### config.mk
export PLATFORM = asap7
export DESIGN_NAME = semaphore_phase_ctrl
export DESIGN_NICKNAME = d
export VERILOG_FILES = /design/src/rtl/semaphore_phase_ctrl.sv
export SDC_FILE = /design/constraint.sdc
export NUM_CORES = 1
export LEC_CHECK = 0
export BUFFER_PORTS_ARGS = -buffer_cell BUFx2_ASAP7_75t_R
export CAP_MARGIN = 5
export CORE_AREA = 2 2 7.8 6.8
export CORNER = BC
export CTS_CLUSTER_DIAMETER = 20
export DETAILED_ROUTE_END_ITERATION = 10
export DIE_AREA = 0 0 9.8 8.8
export PLACE_DENSITY = 0.74
export SLEW_MARGIN = 40
export SYNTH_ARGS = -nofsm -noshare
export SYNTH_HDL_FRONTEND = slang
export SYNTH_SLANG_ARGS = --single-unit
### constraint.sdc
# times in ps, capacitances in fF
create_clock -name clk -period 210 [get_ports clk]
set_clock_uncertainty 15 [all_clocks]
set_input_delay 31.5 -clock clk [delete_from_list [all_inputs] [get_ports clk]]
set_output_delay 31.5 -clock clk [all_outputs]
set_load 2 [all_outputs]
### src/rtl/semaphore_phase_ctrl.sv
// Two-road traffic-light sequencer with an optional pedestrian phase.
// Phase lengths are counted in ticks of an external timer, which is driven through a start/done handshake.
module semaphore_phase_ctrl #(
  parameter int NS_GREEN_TICKS   = 4,
  parameter int EW_GREEN_TICKS   = 4,
  parameter int YELLOW_TICKS     = 1,
  parameter int RED_YELLOW_TICKS = 1,
  parameter int ALL_RED_TICKS    = 1,
  parameter int PED_TICKS        = 3,
  parameter int TW               = 4
) (
  input  logic       clk,
  input  logic       reset,
  input  logic       enable,
  input  logic       ped_req,
  input  logic       tmr_done,
  output logic       tmr_start,
  output logic [2:0] ns_light,
  output logic [2:0] ew_light,
  output logic       ped_walk,
  output logic [3:0] phase
);

  typedef enum logic [3:0] {
    S_NS_GREEN      = 4'd0,
    S_NS_YELLOW     = 4'd1,
    S_ALL_RED_1     = 4'd2,
    S_EW_RED_YELLOW = 4'd3,
    S_EW_GREEN      = 4'd4,
    S_EW_YELLOW     = 4'd5,
    S_ALL_RED_2     = 4'd6,
    S_NS_RED_YELLOW = 4'd7,
    S_PED_WALK      = 4'd8,
    S_FLASH         = 4'd9
  } state_e;

  localparam logic [TW-1:0] NS_GREEN_LAST   = TW'(NS_GREEN_TICKS - 1);
  localparam logic [TW-1:0] EW_GREEN_LAST   = TW'(EW_GREEN_TICKS - 1);
  localparam logic [TW-1:0] YELLOW_LAST     = TW'(YELLOW_TICKS - 1);
  localparam logic [TW-1:0] RED_YELLOW_LAST = TW'(RED_YELLOW_TICKS - 1);
  localparam logic [TW-1:0] ALL_RED_LAST    = TW'(ALL_RED_TICKS - 1);
  localparam logic [TW-1:0] PED_LAST        = TW'(PED_TICKS - 1);

  localparam logic [2:0] LAMP_RED        = 3'b100;
  localparam logic [2:0] LAMP_RED_YELLOW = 3'b110;
  localparam logic [2:0] LAMP_YELLOW     = 3'b010;
  localparam logic [2:0] LAMP_GREEN      = 3'b001;

  state_e        state_q, state_d;
  logic [TW-1:0] tick_cnt_q, tick_cnt_d;
  logic          busy_q, busy_d;
  logic          ped_pending_q, ped_pending_d;
  logic          flash_on_q, flash_on_d;

  logic          tick;
  logic          state_valid;
  logic [TW-1:0] len_last;
  state_e        seq_next;

  // A new timer period is requested whenever none is in flight.
  assign tmr_start   = reset & ~busy_q;
  assign tick        = busy_q & tmr_done;
  assign state_valid = (state_q <= S_FLASH);
  assign phase       = state_q;

  always_comb begin
    len_last = '0;
    case (state_q)
      S_NS_GREEN:                       len_last = NS_GREEN_LAST;
      S_EW_GREEN:                       len_last = EW_GREEN_LAST;
      S_NS_YELLOW, S_EW_YELLOW:         len_last = YELLOW_LAST;
      S_NS_RED_YELLOW, S_EW_RED_YELLOW: len_last = RED_YELLOW_LAST;
      S_ALL_RED_1, S_ALL_RED_2:         len_last = ALL_RED_LAST;
      S_PED_WALK:                       len_last = PED_LAST;
      default:                          len_last = '0;
    endcase
  end

  always_comb begin
    seq_next = S_ALL_RED_2;
    case (state_q)
      S_NS_GREEN:      seq_next = S_NS_YELLOW;
      S_NS_YELLOW:     seq_next = S_ALL_RED_1;
      S_ALL_RED_1:     seq_next = S_EW_RED_YELLOW;
      S_EW_RED_YELLOW: seq_next = S_EW_GREEN;
      S_EW_GREEN:      seq_next = S_EW_YELLOW;
      S_EW_YELLOW:     seq_next = S_ALL_RED_2;
      S_ALL_RED_2:     seq_next = ped_pending_q ? S_PED_WALK : S_NS_RED_YELLOW;
      S_PED_WALK:      seq_next = S_NS_RED_YELLOW;
      S_NS_RED_YELLOW: seq_next = S_NS_GREEN;
      default:         seq_next = S_ALL_RED_2;
    endcase
  end

  always_comb begin
    state_d       = state_q;
    tick_cnt_d    = tick_cnt_q;
    flash_on_d    = flash_on_q;
    busy_d        = busy_q ? ~tmr_done : tmr_start;

    if (state_q == S_FLASH) begin
      if (enable) begin
        state_d    = S_ALL_RED_2;
        tick_cnt_d = '0;
        flash_on_d = 1'b0;
      end else if (tick) begin
        flash_on_d = ~flash_on_q;
      end
    end else if (!enable) begin
      // Maintenance request overrides any tick landing in the same cycle.
      state_d    = S_FLASH;
      tick_cnt_d = '0;
      flash_on_d = 1'b0;
    end else if (!state_valid) begin
      state_d    = S_ALL_RED_2;
      tick_cnt_d = '0;
    end else if (tick) begin
      if (tick_cnt_q == len_last) begin
        state_d    = seq_next;
        tick_cnt_d = '0;
      end else begin
        tick_cnt_d = tick_cnt_q + TW'(1);
      end
    end

    ped_pending_d = ped_pending_q | (ped_req & (state_q != S_PED_WALK));
    if ((state_d == S_PED_WALK) && (state_q != S_PED_WALK)) begin
      ped_pending_d = 1'b0;
    end
  end

  always_ff @(posedge clk or negedge reset) begin
    if (!reset) begin
      state_q       <= S_ALL_RED_2;
      tick_cnt_q    <= '0;
      busy_q        <= 1'b0;
      ped_pending_q <= 1'b0;
      flash_on_q    <= 1'b0;
    end else begin
      state_q       <= state_d;
      tick_cnt_q    <= tick_cnt_d;
      busy_q        <= busy_d;
      ped_pending_q <= ped_pending_d;
      flash_on_q    <= flash_on_d;
    end
  end

  // Lamp decode is purely from registered state so outputs are glitch-free.
  always_comb begin
    ns_light = LAMP_RED;
    ew_light = LAMP_RED;
    ped_walk = 1'b0;
    case (state_q)
      S_NS_GREEN:      ns_light = LAMP_GREEN;
      S_NS_YELLOW:     ns_light = LAMP_YELLOW;
      S_NS_RED_YELLOW: ns_light = LAMP_RED_YELLOW;
      S_EW_GREEN:      ew_light = LAMP_GREEN;
      S_EW_YELLOW:     ew_light = LAMP_YELLOW;
      S_EW_RED_YELLOW: ew_light = LAMP_RED_YELLOW;
      S_PED_WALK:      ped_walk = 1'b1;
      S_FLASH: begin
        ns_light = {1'b0, flash_on_q, 1'b0};
        ew_light = {1'b0, flash_on_q, 1'b0};
      end
      default: begin
        ns_light = LAMP_RED;
        ew_light = LAMP_RED;
      end
    endcase
  end

endmodule

==> results of run 1 <==
-- state kept, by name, indices dropped and copies added, names as in the netlist --
register / cells
phase: 4
tick_cnt_q: 4
busy_q: 1
flash_on_q: 1
ped_pending_q: 1
-- critical path: cells and delay by family, from the launching register on --
| kind | cells | cell delay [ps] |
|---|---|---|
| AND/OR/NAND/NOR | 4 | 100 |
| flip-flops | 1 | 49 |
| AO/OA/AOI/OAI | 1 | 23 |
| XOR/XNOR | 1 | 15 |
| buffers and inverters | 1 | 18 |
-- power breakdown --
part           internal [uW]  total, uW  switching, uW
sequential              69.3       76.9           7.62
combinational            123        223           99.9
clock                   25.3       52.6           27.3
-- cells by family after synthesis --
group / synth area share (%)
buffers and inverters: 8.82
DFF: 33.2
xor gates and xnor gates: 3.94
AOI/OAI and AO/OA: 27.8
and+or+nand+nor: 25.9
other: 0.348
-- layer usage --
layer / GRT usage [%] / wire, um / vias up
M7: 0 / 0 / -
M6: 0 / 0 / 0
M3: 9.53 / 159 / 65
M4: 2.27 / 31 / 16
M2: 9.66 / 112 / 624
M5: 0.964 / 7 / 0
M1: - / - / 450
-- final cells by class --
cell class / instances / area (sq um)
timing repair buffer: 43 / 3.98
tap: 34 / 0.991
inverter: 17 / 0.846
sequential: 11 / 4.17
fill: 141 / 7.98
clock buffer: 4 / 0.292
tie: 11 / 0.481
multi-input combinational: 71 / 7.54
-- synth_stat cells (2+ instances only) --
library cell / count / area, sq um
AND3x1: 9 / 0.787
AO21x1: 8 / 0.700
OA21x2: 12 / 1.22
AO22x2: 2 / 0.292
INVx1: 17 / 0.744
AOI21x1: 2 / 0.233
OR2x2: 2 / 0.175
OR4x1: 4 / 0.408
OA211x2: 8 / 0.933
OR3x1: 2 / 0.175
XNOR2x2: 2 / 0.321
AND2x2: 7 / 0.612
NOR2x1: 6 / 0.525
BUFx2: 3 / 0.219
DFFASRHQNx1: 11 / 4.17
-- worst max path at each step --
stage,to,cells past startpoint,slack (ps),startpoint
after floorplan,phase[3],7,-18,phase[0]
after global placement,phase[3],6,-7,phase[1]
after detailed placement,phase[3],6,-11,phase[0]
after CTS,phase[3],7,-18,phase[2]
after global routing,phase[3],7,-24,phase[2]
final,phase[3],7,-22,phase[2]
-- metrics by stage --
step | area [sq um] | total power (uW) | cells
global placement | 16.2 | 264 | 176
global route | 18.3 | 365 | 191
CTS | 18.1 | 347 | 189
detailed placement | 16.2 | 267 | 176
finish | 18.3 | 352 | 191
floorplan | 13.0 | 213 | 114
-- timing repair --
item | CTS | global route
setup buffers | 7 | 3
hold buffers | 3 | 0
gates resized for setup | 24 | 2
pin swaps | 2 | 1
endpoints found under the hold margin | 11 | 0
endpoints found under the setup margin | 16 | 17
==> results by group, run 1 <==
Routing
  – Post-route ant nets: 0
  – Vias: 1155
  – DR WL/cell: 1.62 um
  – Total wire length: 310 um
  – Vias per cell: 6.05
  – DRC viols: 0
  – Pre-antenna DRT Iters: 2
  – 1st-iter DRT viols: 28

Placement
  – Routability cong.: 0.489
  – Place WS: -10.6 ps
  – Post-DP HPWL: 227 um
  – I/O Buffers: 16

Timing
  – # setup viols final: 15
  – Slew @ Worst Pin: 43.5 ps
  – Final hold slack: 4.12 ps
  – Slew margin rel.: 86.4%
  – Final Hold Violating Endpoints: 0
  – Pins Over Slew Limit: 0
  – Final min period: 232 ps
  – Max Freq: 4320 MHz
  – Unrepaired setup endpoints after global routing: yes
  – Ratio of final minimum period to clock period: 110%
  – Worst setup margin: -21.6 ps
  – Setup TNS: -183 ps

Setup path
  – Critical path's largest stage delay: 49 ps
  – Critical Path AT: 235 ps
  – Crit path max-delay cell type: DFFASRHQNx1
  – Critical Path End Type: flip-flop
  – CP cell instances: BUFx3 -> OA211x2 -> XNOR2x1 -> OR4x2 -> NOR2x1 -> AND5x1 -> OR3x2
  – Cells on worst reg2reg path: 7
  – RR Startpoint: phase[2]
  – Critical path fanouts, max: 5
  – FF-to-FF End: phase[3]
  – Worst Setup Start Kind: flip-flop
  – Required time of the critical path: 213 ps
  – Internal reg-to-reg setup slack: -22 ps
  – Crit Path Class: reg -> reg

CTS
  – # H-tree levels: 1
  – CTS buffer count: 3
  – CTS tree: built
  – Clock Path Buffers: 2
  – Reg clk slew, reported paths: 17 ps
  – Clock sinks: 11
  – Worst skew pair latency: 31 ps
  – Root Buffer Master: BUFx2

Cells and area
  – Share of cells above drive strength 1: 56.7%
  – Commonest non-fill, non-tap cell in the layout: BUFx3
  – Diode count: 0
  – Commonest non-fill, non-tap cells in the layout: BUFx3, BUFx2, INVx1, OA21x2
  – Final nets: 163
  – Area delta synth->final: 45.6%
  – Post-layout util: 69.6%

Synthesis
  – Post-synthesis instance area: 12.6 sq um
  – Asr flop ratio synth: 100%
  – Top FF cell, synth: DFFASRHQNx1
  – Post-synth cell types: 24
  – Number of synthesis warnings: 1
  – Cells after Synth: 104
  – FF+latch count, synth: 11
  – Post-synthesis sequential area ratio: 33.2%
  – Avg Synthesized Cell Area: 0.121 sq um

Min path
  – Class of the worst hold path: in -> reg
  – Worst Hold Depth: 3
  – Hold Path Sink: busy_q
  – Hold path start: tmr_done

Power
  – Leak: 0.0115 uW
  – Worst VDD drop: 0.00861 V
  – PwrDens: 19300 mW/mm^2

Run status
  – Status: finished with violations
  – Failing checks: negative setup slack

Floorplan
  – Starting Density: 47.8%
  – Core area: 26.3 sq um
  – Die footprint: 86.2 sq um
  – Die Span X: 9.80 um
  – Row count: 17
  – IO Pins: 17
  – Chip Height: 8.80 um

Global routing
  – First-pass GRT wire length: 519 um
  – Final global-route overflow total: 0
  – Largest net degree at the start of global routing: 11
  – Vias in the first global route: 1087
  – GRT Util Overall: 4.63%

Flow run
  – # Max-Cap Violations: 0
Note: power is estimated with default switching activity, not from simulation.
==> inputs of run 2 (changes only) <==
--- a/config.mk
+++ b/config.mk
@@ -7,12 +7,12 @@
 export LEC_CHECK = 0
 export BUFFER_PORTS_ARGS = -buffer_cell BUFx2_ASAP7_75t_R
 export CAP_MARGIN = 5
-export CORE_AREA = 2 2 7.8 6.8
+export CORE_AREA = 2 2 7.3 6.5
 export CORNER = BC
 export CTS_CLUSTER_DIAMETER = 20
 export DETAILED_ROUTE_END_ITERATION = 10
-export DIE_AREA = 0 0 9.8 8.8
-export PLACE_DENSITY = 0.74
+export DIE_AREA = 0 0 9.3 8.5
+export PLACE_DENSITY = 0.81
 export SLEW_MARGIN = 40
 export SYNTH_ARGS = -nofsm -noshare
 export SYNTH_HDL_FRONTEND = slang
==> constraint.sdc (replaced) <==
# times in ps, capacitances in fF
create_clock -name clk -period 270 [get_ports clk]
set_clock_uncertainty 15 [all_clocks]
set_input_delay 40.5 -clock clk [delete_from_list [all_inputs] [get_ports clk]]
set_output_delay 40.5 -clock clk [all_outputs]
set_load 2 [all_outputs]
==> results by group, run 2 (synthesized netlist as in run 1, its figures left out) <==
Run status
  – Status: finished clean (was finished with violations)

Setup path
  – Required time of the critical path: 274 ps (was 213 ps)
  – Critical path fanouts, max: 7 (was 5)
  – Crit Path Class: reg -> reg (unchanged)
  – Worst Setup Start Kind: flip-flop (unchanged)
  – Critical Path End Type: flip-flop (unchanged)
  – Critical Path AT: 251 ps (was 235 ps)

CTS
  – CTS tree: built (unchanged)
  – Clock sinks: 11 (unchanged)
  – Cts hold-fix bufs: 1 (was 3)
  – # Post-CTS Setup Buffers: 0 (was 7)
  – Worst skew pair latency: 30 ps (was 31 ps)
  – # H-tree levels: 1 (unchanged)
  – Root Buffer Master: BUFx2 (unchanged)
  – CTS resizes: 0 (was 24)
  – Clock Path Buffers: 2 (unchanged)
  – Reg clk slew, reported paths: 16 ps (was 17 ps)
  – CTS buffer count: 3 (unchanged)

Timing
  – Unrepaired setup endpoints after global routing: no (was yes)
  – Final hold slack: 7.56 ps (was 4.12 ps)
  – Final Hold Violating Endpoints: 0 (unchanged)
  – Max Freq: 4050 MHz (was 4320 MHz)
  – # setup viols final: 0 (was 15)
  – Ratio of final minimum period to clock period: 91.4% (was 110%)
  – Slew margin rel.: 85.4% (was 86.4%)
  – Setup TNS: 0 ps (was -183 ps)
  – Slew @ Worst Pin: 46.9 ps (was 43.5 ps)
  – Final min period: 247 ps (was 232 ps)
  – Pins Over Slew Limit: 0 (unchanged)

Placement
  – Routability cong.: 0.516 (was 0.489)
  – I/O Buffers: 16 (unchanged)
  – Post-DP HPWL: 217 um (was 227 um)

Cells and area
  – Area delta synth->final: 23.0% (was 45.6%)
  – Commonest non-fill, non-tap cells in the layout: BUFx2, INVx1, OA21x2, DFFASRHQNx1, TIEHIx1 (was BUFx3, BUFx2, INVx1, OA21x2)
  – Final nets: 141 (was 163)
  – Share of cells above drive strength 1: 45.2% (was 56.7%)
  – Commonest non-fill, non-tap cell in the layout: BUFx2 (was BUFx3)
  – Diode count: 0 (unchanged)

Floorplan
  – Chip Height: 8.50 um (was 8.80 um)
  – Die footprint: 79.1 sq um (was 86.2 sq um)
  – Starting Density: 55.5% (was 47.8%)
  – Die Span X: 9.30 um (was 9.80 um)
  – Core area: 22.6 sq um (was 26.3 sq um)
  – IO Pins: 17 (unchanged)
  – Row count: 16 (was 17)

Power
  – P_int: 136 uW (was 218 uW)
  – Worst VDD drop: 0.00433 V (was 0.00861 V)
  – PwrDens: 14800 mW/mm^2 (was 19300 mW/mm^2)
  – Sw Share: 40.5% (was 38.3%)
  – Share of total power in the clock network: 17.7% (was 14.9%)
  – Leak: 0.00866 uW (was 0.0115 uW)
  – Gate power share: 55.3% (was 63.2%)
  – Reg power frac: 27.1% (was 21.8%)
  – Psw: 92.9 uW (was 135 uW)

Global routing
  – Largest net degree at the start of global routing: 13 (was 11)
  – GRT Util Overall: 4.45% (was 4.63%)
  – Final global-route overflow total: 0 (unchanged)
  – Vias in the first global route: 961 (was 1087)
  – First-pass GRT wire length: 456 um (was 519 um)

Routing
  – DRC viols: 0 (unchanged)
  – Vias: 1075 (was 1155)
  – Pre-antenna DRT Iters: 2 (unchanged)
  – DR WL/cell: 1.62 um (about the same)
  – Total wire length: 271 um (was 310 um)
  – Vias per cell: 6.44 (was 6.05)
  – Post-route ant nets: 0 (unchanged)
  – 1st-iter DRT viols: 31 (was 28)

Min path
  – Class of the worst hold path: in -> async (was in -> reg)

Flow run
  – # Max-Cap Violations: 0 (unchanged)
run 2: cell types whose count changed in the layout (fill, tap and decap cells not counted), sizes merged:
cell,before,now
BUF,47,25
run 2: worst max-delay path, stage by stage, from the launching register on:
cell	delay, ps
DFFASRHQNx1	55
OA211x2	38
XNOR2x1	15
OR4x2	42
NOR2x1	17
AND5x1	35
OR3x2	16
run 2: through the flow:
stage          setup slack, ps  area (sq um)  std cells  utilization (%)  power (uW)
3_5_place_dp              27.0          15.1        162             66.7         189
2_1_floorplan             36.2          13.0        114                -         165
6_report                  23.2          15.5        167             68.3         229
4_1_cts                   24.6          15.5        167             68.3         230
3_3_place_gp              32.2          15.1        162             66.7         188
5_1_grt                   16.7          15.5        167             68.3         238
run 2: final timing paths:
path,end,start,cells after the start,slack [ps]
worst max-delay path,phase[3],phase[0],6,23
worst min-delay path,phase[3],reset,2,8
worst max register to register,phase[3],phase[0],6,23
worst min register to register,busy_q,busy_q,2,37
max in group asynchronous,phase[1],reset,2,208
min in group clk,phase[2],enable,2,13
run 2: layer usage:
metal  up-vias  GRT usage [%]  wire length [um]
M2         567           9.79                93
M4          15           2.03                38
M1         407              -                 -
M5           0           1.19                 8
M6           0              0                 0
M3          86           8.60               130
M7           -              0                 0
run 2: final cells by class:
cell class	count	area (sq um)
sequential	11	4.17
fill	133	7.17
multi-input combinational	71	7.25
tap	32	0.933
inverter	17	0.744
clock buffer	4	0.292
timing repair buffer	21	1.59
tie	11	0.481
run 2: power by group through the flow:
stage               Sequential, uW  Combinational [uW]  Clock (uW)
detailed placement            63.2                 126           0
floorplan                     61.2                 104           0
global placement              62.8                 125           0
global route                  62.6                 132        43.4
CTS                           62.0                 127        40.8
finish                        62.1                 127        40.5
==> inputs of run 3 (changes only) <==
--- a/config.mk
+++ b/config.mk
@@ -5,14 +5,15 @@
 export SDC_FILE = /design/constraint.sdc
 export NUM_CORES = 1
 export LEC_CHECK = 0
+export ABC_AREA = 1
 export BUFFER_PORTS_ARGS = -buffer_cell BUFx2_ASAP7_75t_R
 export CAP_MARGIN = 5
-export CORE_AREA = 2 2 7.3 6.5
+export CORE_AREA = 2 2 7.4 6.6
 export CORNER = BC
 export CTS_CLUSTER_DIAMETER = 20
 export DETAILED_ROUTE_END_ITERATION = 10
-export DIE_AREA = 0 0 9.3 8.5
-export PLACE_DENSITY = 0.81
+export DIE_AREA = 0 0 9.4 8.6
+export PLACE_DENSITY = 0.82
 export SLEW_MARGIN = 40
 export SYNTH_ARGS = -nofsm -noshare
 export SYNTH_HDL_FRONTEND = slang
==> results by group, run 3 <==
Run status
  – Status: finished clean (unchanged)

Setup path
  – Critical path fanouts, max: 5 (was 7)
  – Critical Path AT: 201 ps (was 251 ps)
  – RR Startpoint: phase[0] (unchanged)
  – Critical path's largest stage delay: 65 ps (was 55 ps)
  – Critical Path End Type: primary output (was flip-flop)
  – Crit path max-delay cell type: DFFASRHQNx1 (unchanged)
  – Critical Path Source: phase[1] (was phase[0])
  – Cells on worst reg2reg path: 7 (was 6)
  – CP cell instances: INVx2 -> OR4x1 -> INVx1 -> AO221x1 -> BUFx2 (was OA211x2 -> XNOR2x1 -> OR4x2 -> NOR2x1 -> AND5x1 -> OR3x2)
  – FF-to-FF End: tick_cnt_q[2] (was phase[3])
  – Critical path destination: ew_light[1] (was phase[3])
  – Buf+Inv Stages, Crit Path: 3 (was 0)
  – Crit Path Class: reg -> out (was reg -> reg)
  – CP top delay family: flip-flops (was simple AND/OR/NAND/NOR gates)
  – Stages on worst setup path: 5 (was 6)
  – Required time of the critical path: 215 ps (was 274 ps)
  – Internal reg-to-reg setup slack: 45 ps (was 23 ps)
  – Worst Setup Start Kind: flip-flop (unchanged)

Routing
  – Total wire length: 242 um (was 271 um)
  – Vias: 991 (was 1075)
  – Pre-antenna DRT Iters: 2 (unchanged)
  – Vias per cell: 6.01 (was 6.44)
  – DR WL/cell: 1.47 um (was 1.62 um)
  – DRC viols: 0 (unchanged)
  – 1st-iter DRT viols: 15 (was 31)
  – Post-route ant nets: 0 (unchanged)

Timing
  – Pins Over Slew Limit: 0 (unchanged)
  – Unrepaired setup endpoints after global routing: no (unchanged)
  – Slew margin rel.: 77.3% (was 85.4%)
  – Setup TNS: 0 ps (unchanged)
  – Ratio of final minimum period to clock period: 94.8% (was 91.4%)
  – Final min period: 256 ps (was 247 ps)
  – Final Hold Violating Endpoints: 0 (unchanged)
  – # setup viols final: 0 (unchanged)
  – Max Freq: 3910 MHz (was 4050 MHz)
  – Slew @ Worst Pin: 72.6 ps (was 46.9 ps)

Cells and area
  – Sequential cell area: 4.17 sq um (unchanged)
  – Commonest non-fill, non-tap cell in the layout: BUFx2 (unchanged)
  – Diode count: 0 (unchanged)
  – Area of the multi-input gates: 7.68 sq um (was 7.25 sq um)
  – Final nets: 139 (was 141)
  – Area delta synth->final: 18.5% (was 23.0%)
  – Share of cells above drive strength 1: 36.8% (was 45.2%)
  – Layout fillers: 126 (was 133)
  – Commonest non-fill, non-tap cells in the layout: BUFx2, NOR2x1, AOI21x1 (was BUFx2, INVx1, OA21x2, DFFASRHQNx1, TIEHIx1)
  – Finished Cell Area: 15.8 sq um (was 15.5 sq um)

CTS
  – CTS resizes: 0 (unchanged)
  – Clock Path Buffers: 2 (unchanged)
  – Reg clk slew, reported paths: 17 ps (was 16 ps)
  – Root Buffer Master: BUFx2 (unchanged)
  – Clock sinks: 11 (unchanged)
  – Worst skew pair latency: 30 ps (about the same)
  – # Post-CTS Setup Buffers: 0 (unchanged)
  – CTS buffer count: 3 (unchanged)
  – # H-tree levels: 1 (unchanged)
  – CTS tree: built (unchanged)

Synthesis
  – Avg Synthesized Cell Area: 0.127 sq um (was 0.121 sq um)
  – FF+latch count, synth: 11 (unchanged)
  – Post-synthesis sequential area ratio: 31.4% (was 33.2%)
  – Leading area contributor after synthesis: DFFASRHQNx1 (unchanged)
  – Synth cell count leaders: AOI21x1, NOR2x1, DFFASRHQNx1, INVx1 (was INVx1, OA21x2, DFFASRHQNx1, AND3x1)
  – Synth top area share: 31.4% (was 33.2%)
  – Post-synthesis instance area: 13.3 sq um (was 12.6 sq um)
  – Top FF cell, synth: DFFASRHQNx1 (unchanged)
  – Synth area leaders: DFFASRHQNx1, AOI21x1, NOR2x1 (was DFFASRHQNx1, OA21x2, OA211x2)
  – Number of synthesis warnings: 1 (unchanged)
  – Post-synth cell types: 28 (was 24)
  – Asr flop ratio synth: 100% (unchanged)
  – Cells after Synth: 105 (was 104)

Floorplan
  – Die footprint: 80.8 sq um (was 79.1 sq um)
  – Die Span X: 9.40 um (was 9.30 um)
  – IO Pins: 17 (unchanged)
  – Starting Density: 57.6% (was 55.5%)
  – Row count: 16 (unchanged)
  – Chip Height: 8.60 um (was 8.50 um)
  – Core area: 23.1 sq um (was 22.6 sq um)

Global routing
  – Final global-route overflow total: 0 (unchanged)
  – First-pass GRT wire length: 420 um (was 456 um)
  – Largest net degree at the start of global routing: 14 (was 13)
  – Vias in the first global route: 869 (was 961)
  – GRT Util Overall: 3.83% (was 4.45%)

Placement
  – Post-DP Area: 15.4 sq um (was 15.1 sq um)
  – Routability cong.: 0.483 (was 0.516)
  – I/O Buffers: 16 (unchanged)
  – Post-DP HPWL: 205 um (was 217 um)

Min path
  – Class of the worst hold path: in -> reg (was in -> async)
  – Worst Hold Depth: 3

Power
  – Worst VDD drop: 0.00607 V (was 0.00433 V)
  – Leak: 0.00817 uW (was 0.00866 uW)
  – PwrDens: 18100 mW/mm^2 (was 14800 mW/mm^2)

Flow run
  – # Max-Cap Violations: 0 (unchanged)
run 3: cell count changes after synthesis, moves of 3 or more:
cell	previous run	this run
AOI21x1	2	13
AND3x1	9	1
OA211x2	8	0
NAND2x1	1	8
NOR2x1	6	13
INVx1	17	11
OA21x2	12	6
INVx2	0	4
BUFx2	3	0
run 3: cells by family after synthesis:
family | Yosys count | synth area share, %
compound gates | 31 | 25.3
buf+inv | 21 | 10.5
other cells | 1 | 0.329
flops | 11 | 31.4
xor+xnor | 2 | 2.41
simple gates | 39 | 30.0
run 3: final cells by class:
class	count	area share [%]
Timing Repair Buffer	17	7.86
Tap cell	32	5.92
Sequential cell	11	26.5
Multi-Input combinational cell	72	48.8
Tie cell	11	3.05
Clock buffer	4	1.85
Inverter	18	6.11
run 3: routing by layer:
layer / GRT usage (%) / up-vias / wire, um
M7: 0 / - / 0
M6: 0 / 0 / 0
M5: 0.398 / 0 / 2
M4: 1.86 / 11 / 28
M3: 6.86 / 62 / 114
M2: 9.48 / 534 / 97
M1: - / 384 / -
run 3: repair_timing:
action                                  CTS  global route
hold buffers                              1             0
endpoints found under the setup margin    0             0
endpoints found under the hold margin     9             0
run 3: worst min path at each step:
stage                     to           from
2_1_floorplan       phase[1]          reset
3_3_place_gp   tick_cnt_q[3]  tick_cnt_q[3]
3_5_place_dp   tick_cnt_q[3]  tick_cnt_q[3]
4_1_cts        ped_pending_q        ped_req
5_1_grt        ped_pending_q        ped_req
6_report       ped_pending_q        ped_req
run 3: worst min-delay path, cell delays in order:
cell,delay [ps]
BUFx2,11
AOI21x1,7
AOI21x1,6
run 3: power breakdown:
part	internal [uW]	switching, uW	total (uW)
Sequential	63.9	19.6	83.5
Clock	19.7	21.8	41.4
Combinational	65.7	94.0	160
Total	149	135	285
run 3: per-stage QoR:
| step | hold WS [ps] | instances | worst slack [ps] | total power [uW] | utilization (%) |
|---|---|---|---|---|---|
| after detailed placement | 27.3 | 160 | 47.8 | 245 | 66.7 |
| after global routing | 5.59 | 165 | 5.56 | 298 | 68.2 |
| after global placement | 27.2 | 160 | 48.4 | 244 | 66.7 |
| after CTS | 6.44 | 165 | 13.2 | 286 | 68.2 |
| after floorplan | -0.292 | 115 | 73.2 | 227 | - |
| final | 6.74 | 165 | 14.0 | 285 | 68.2 |
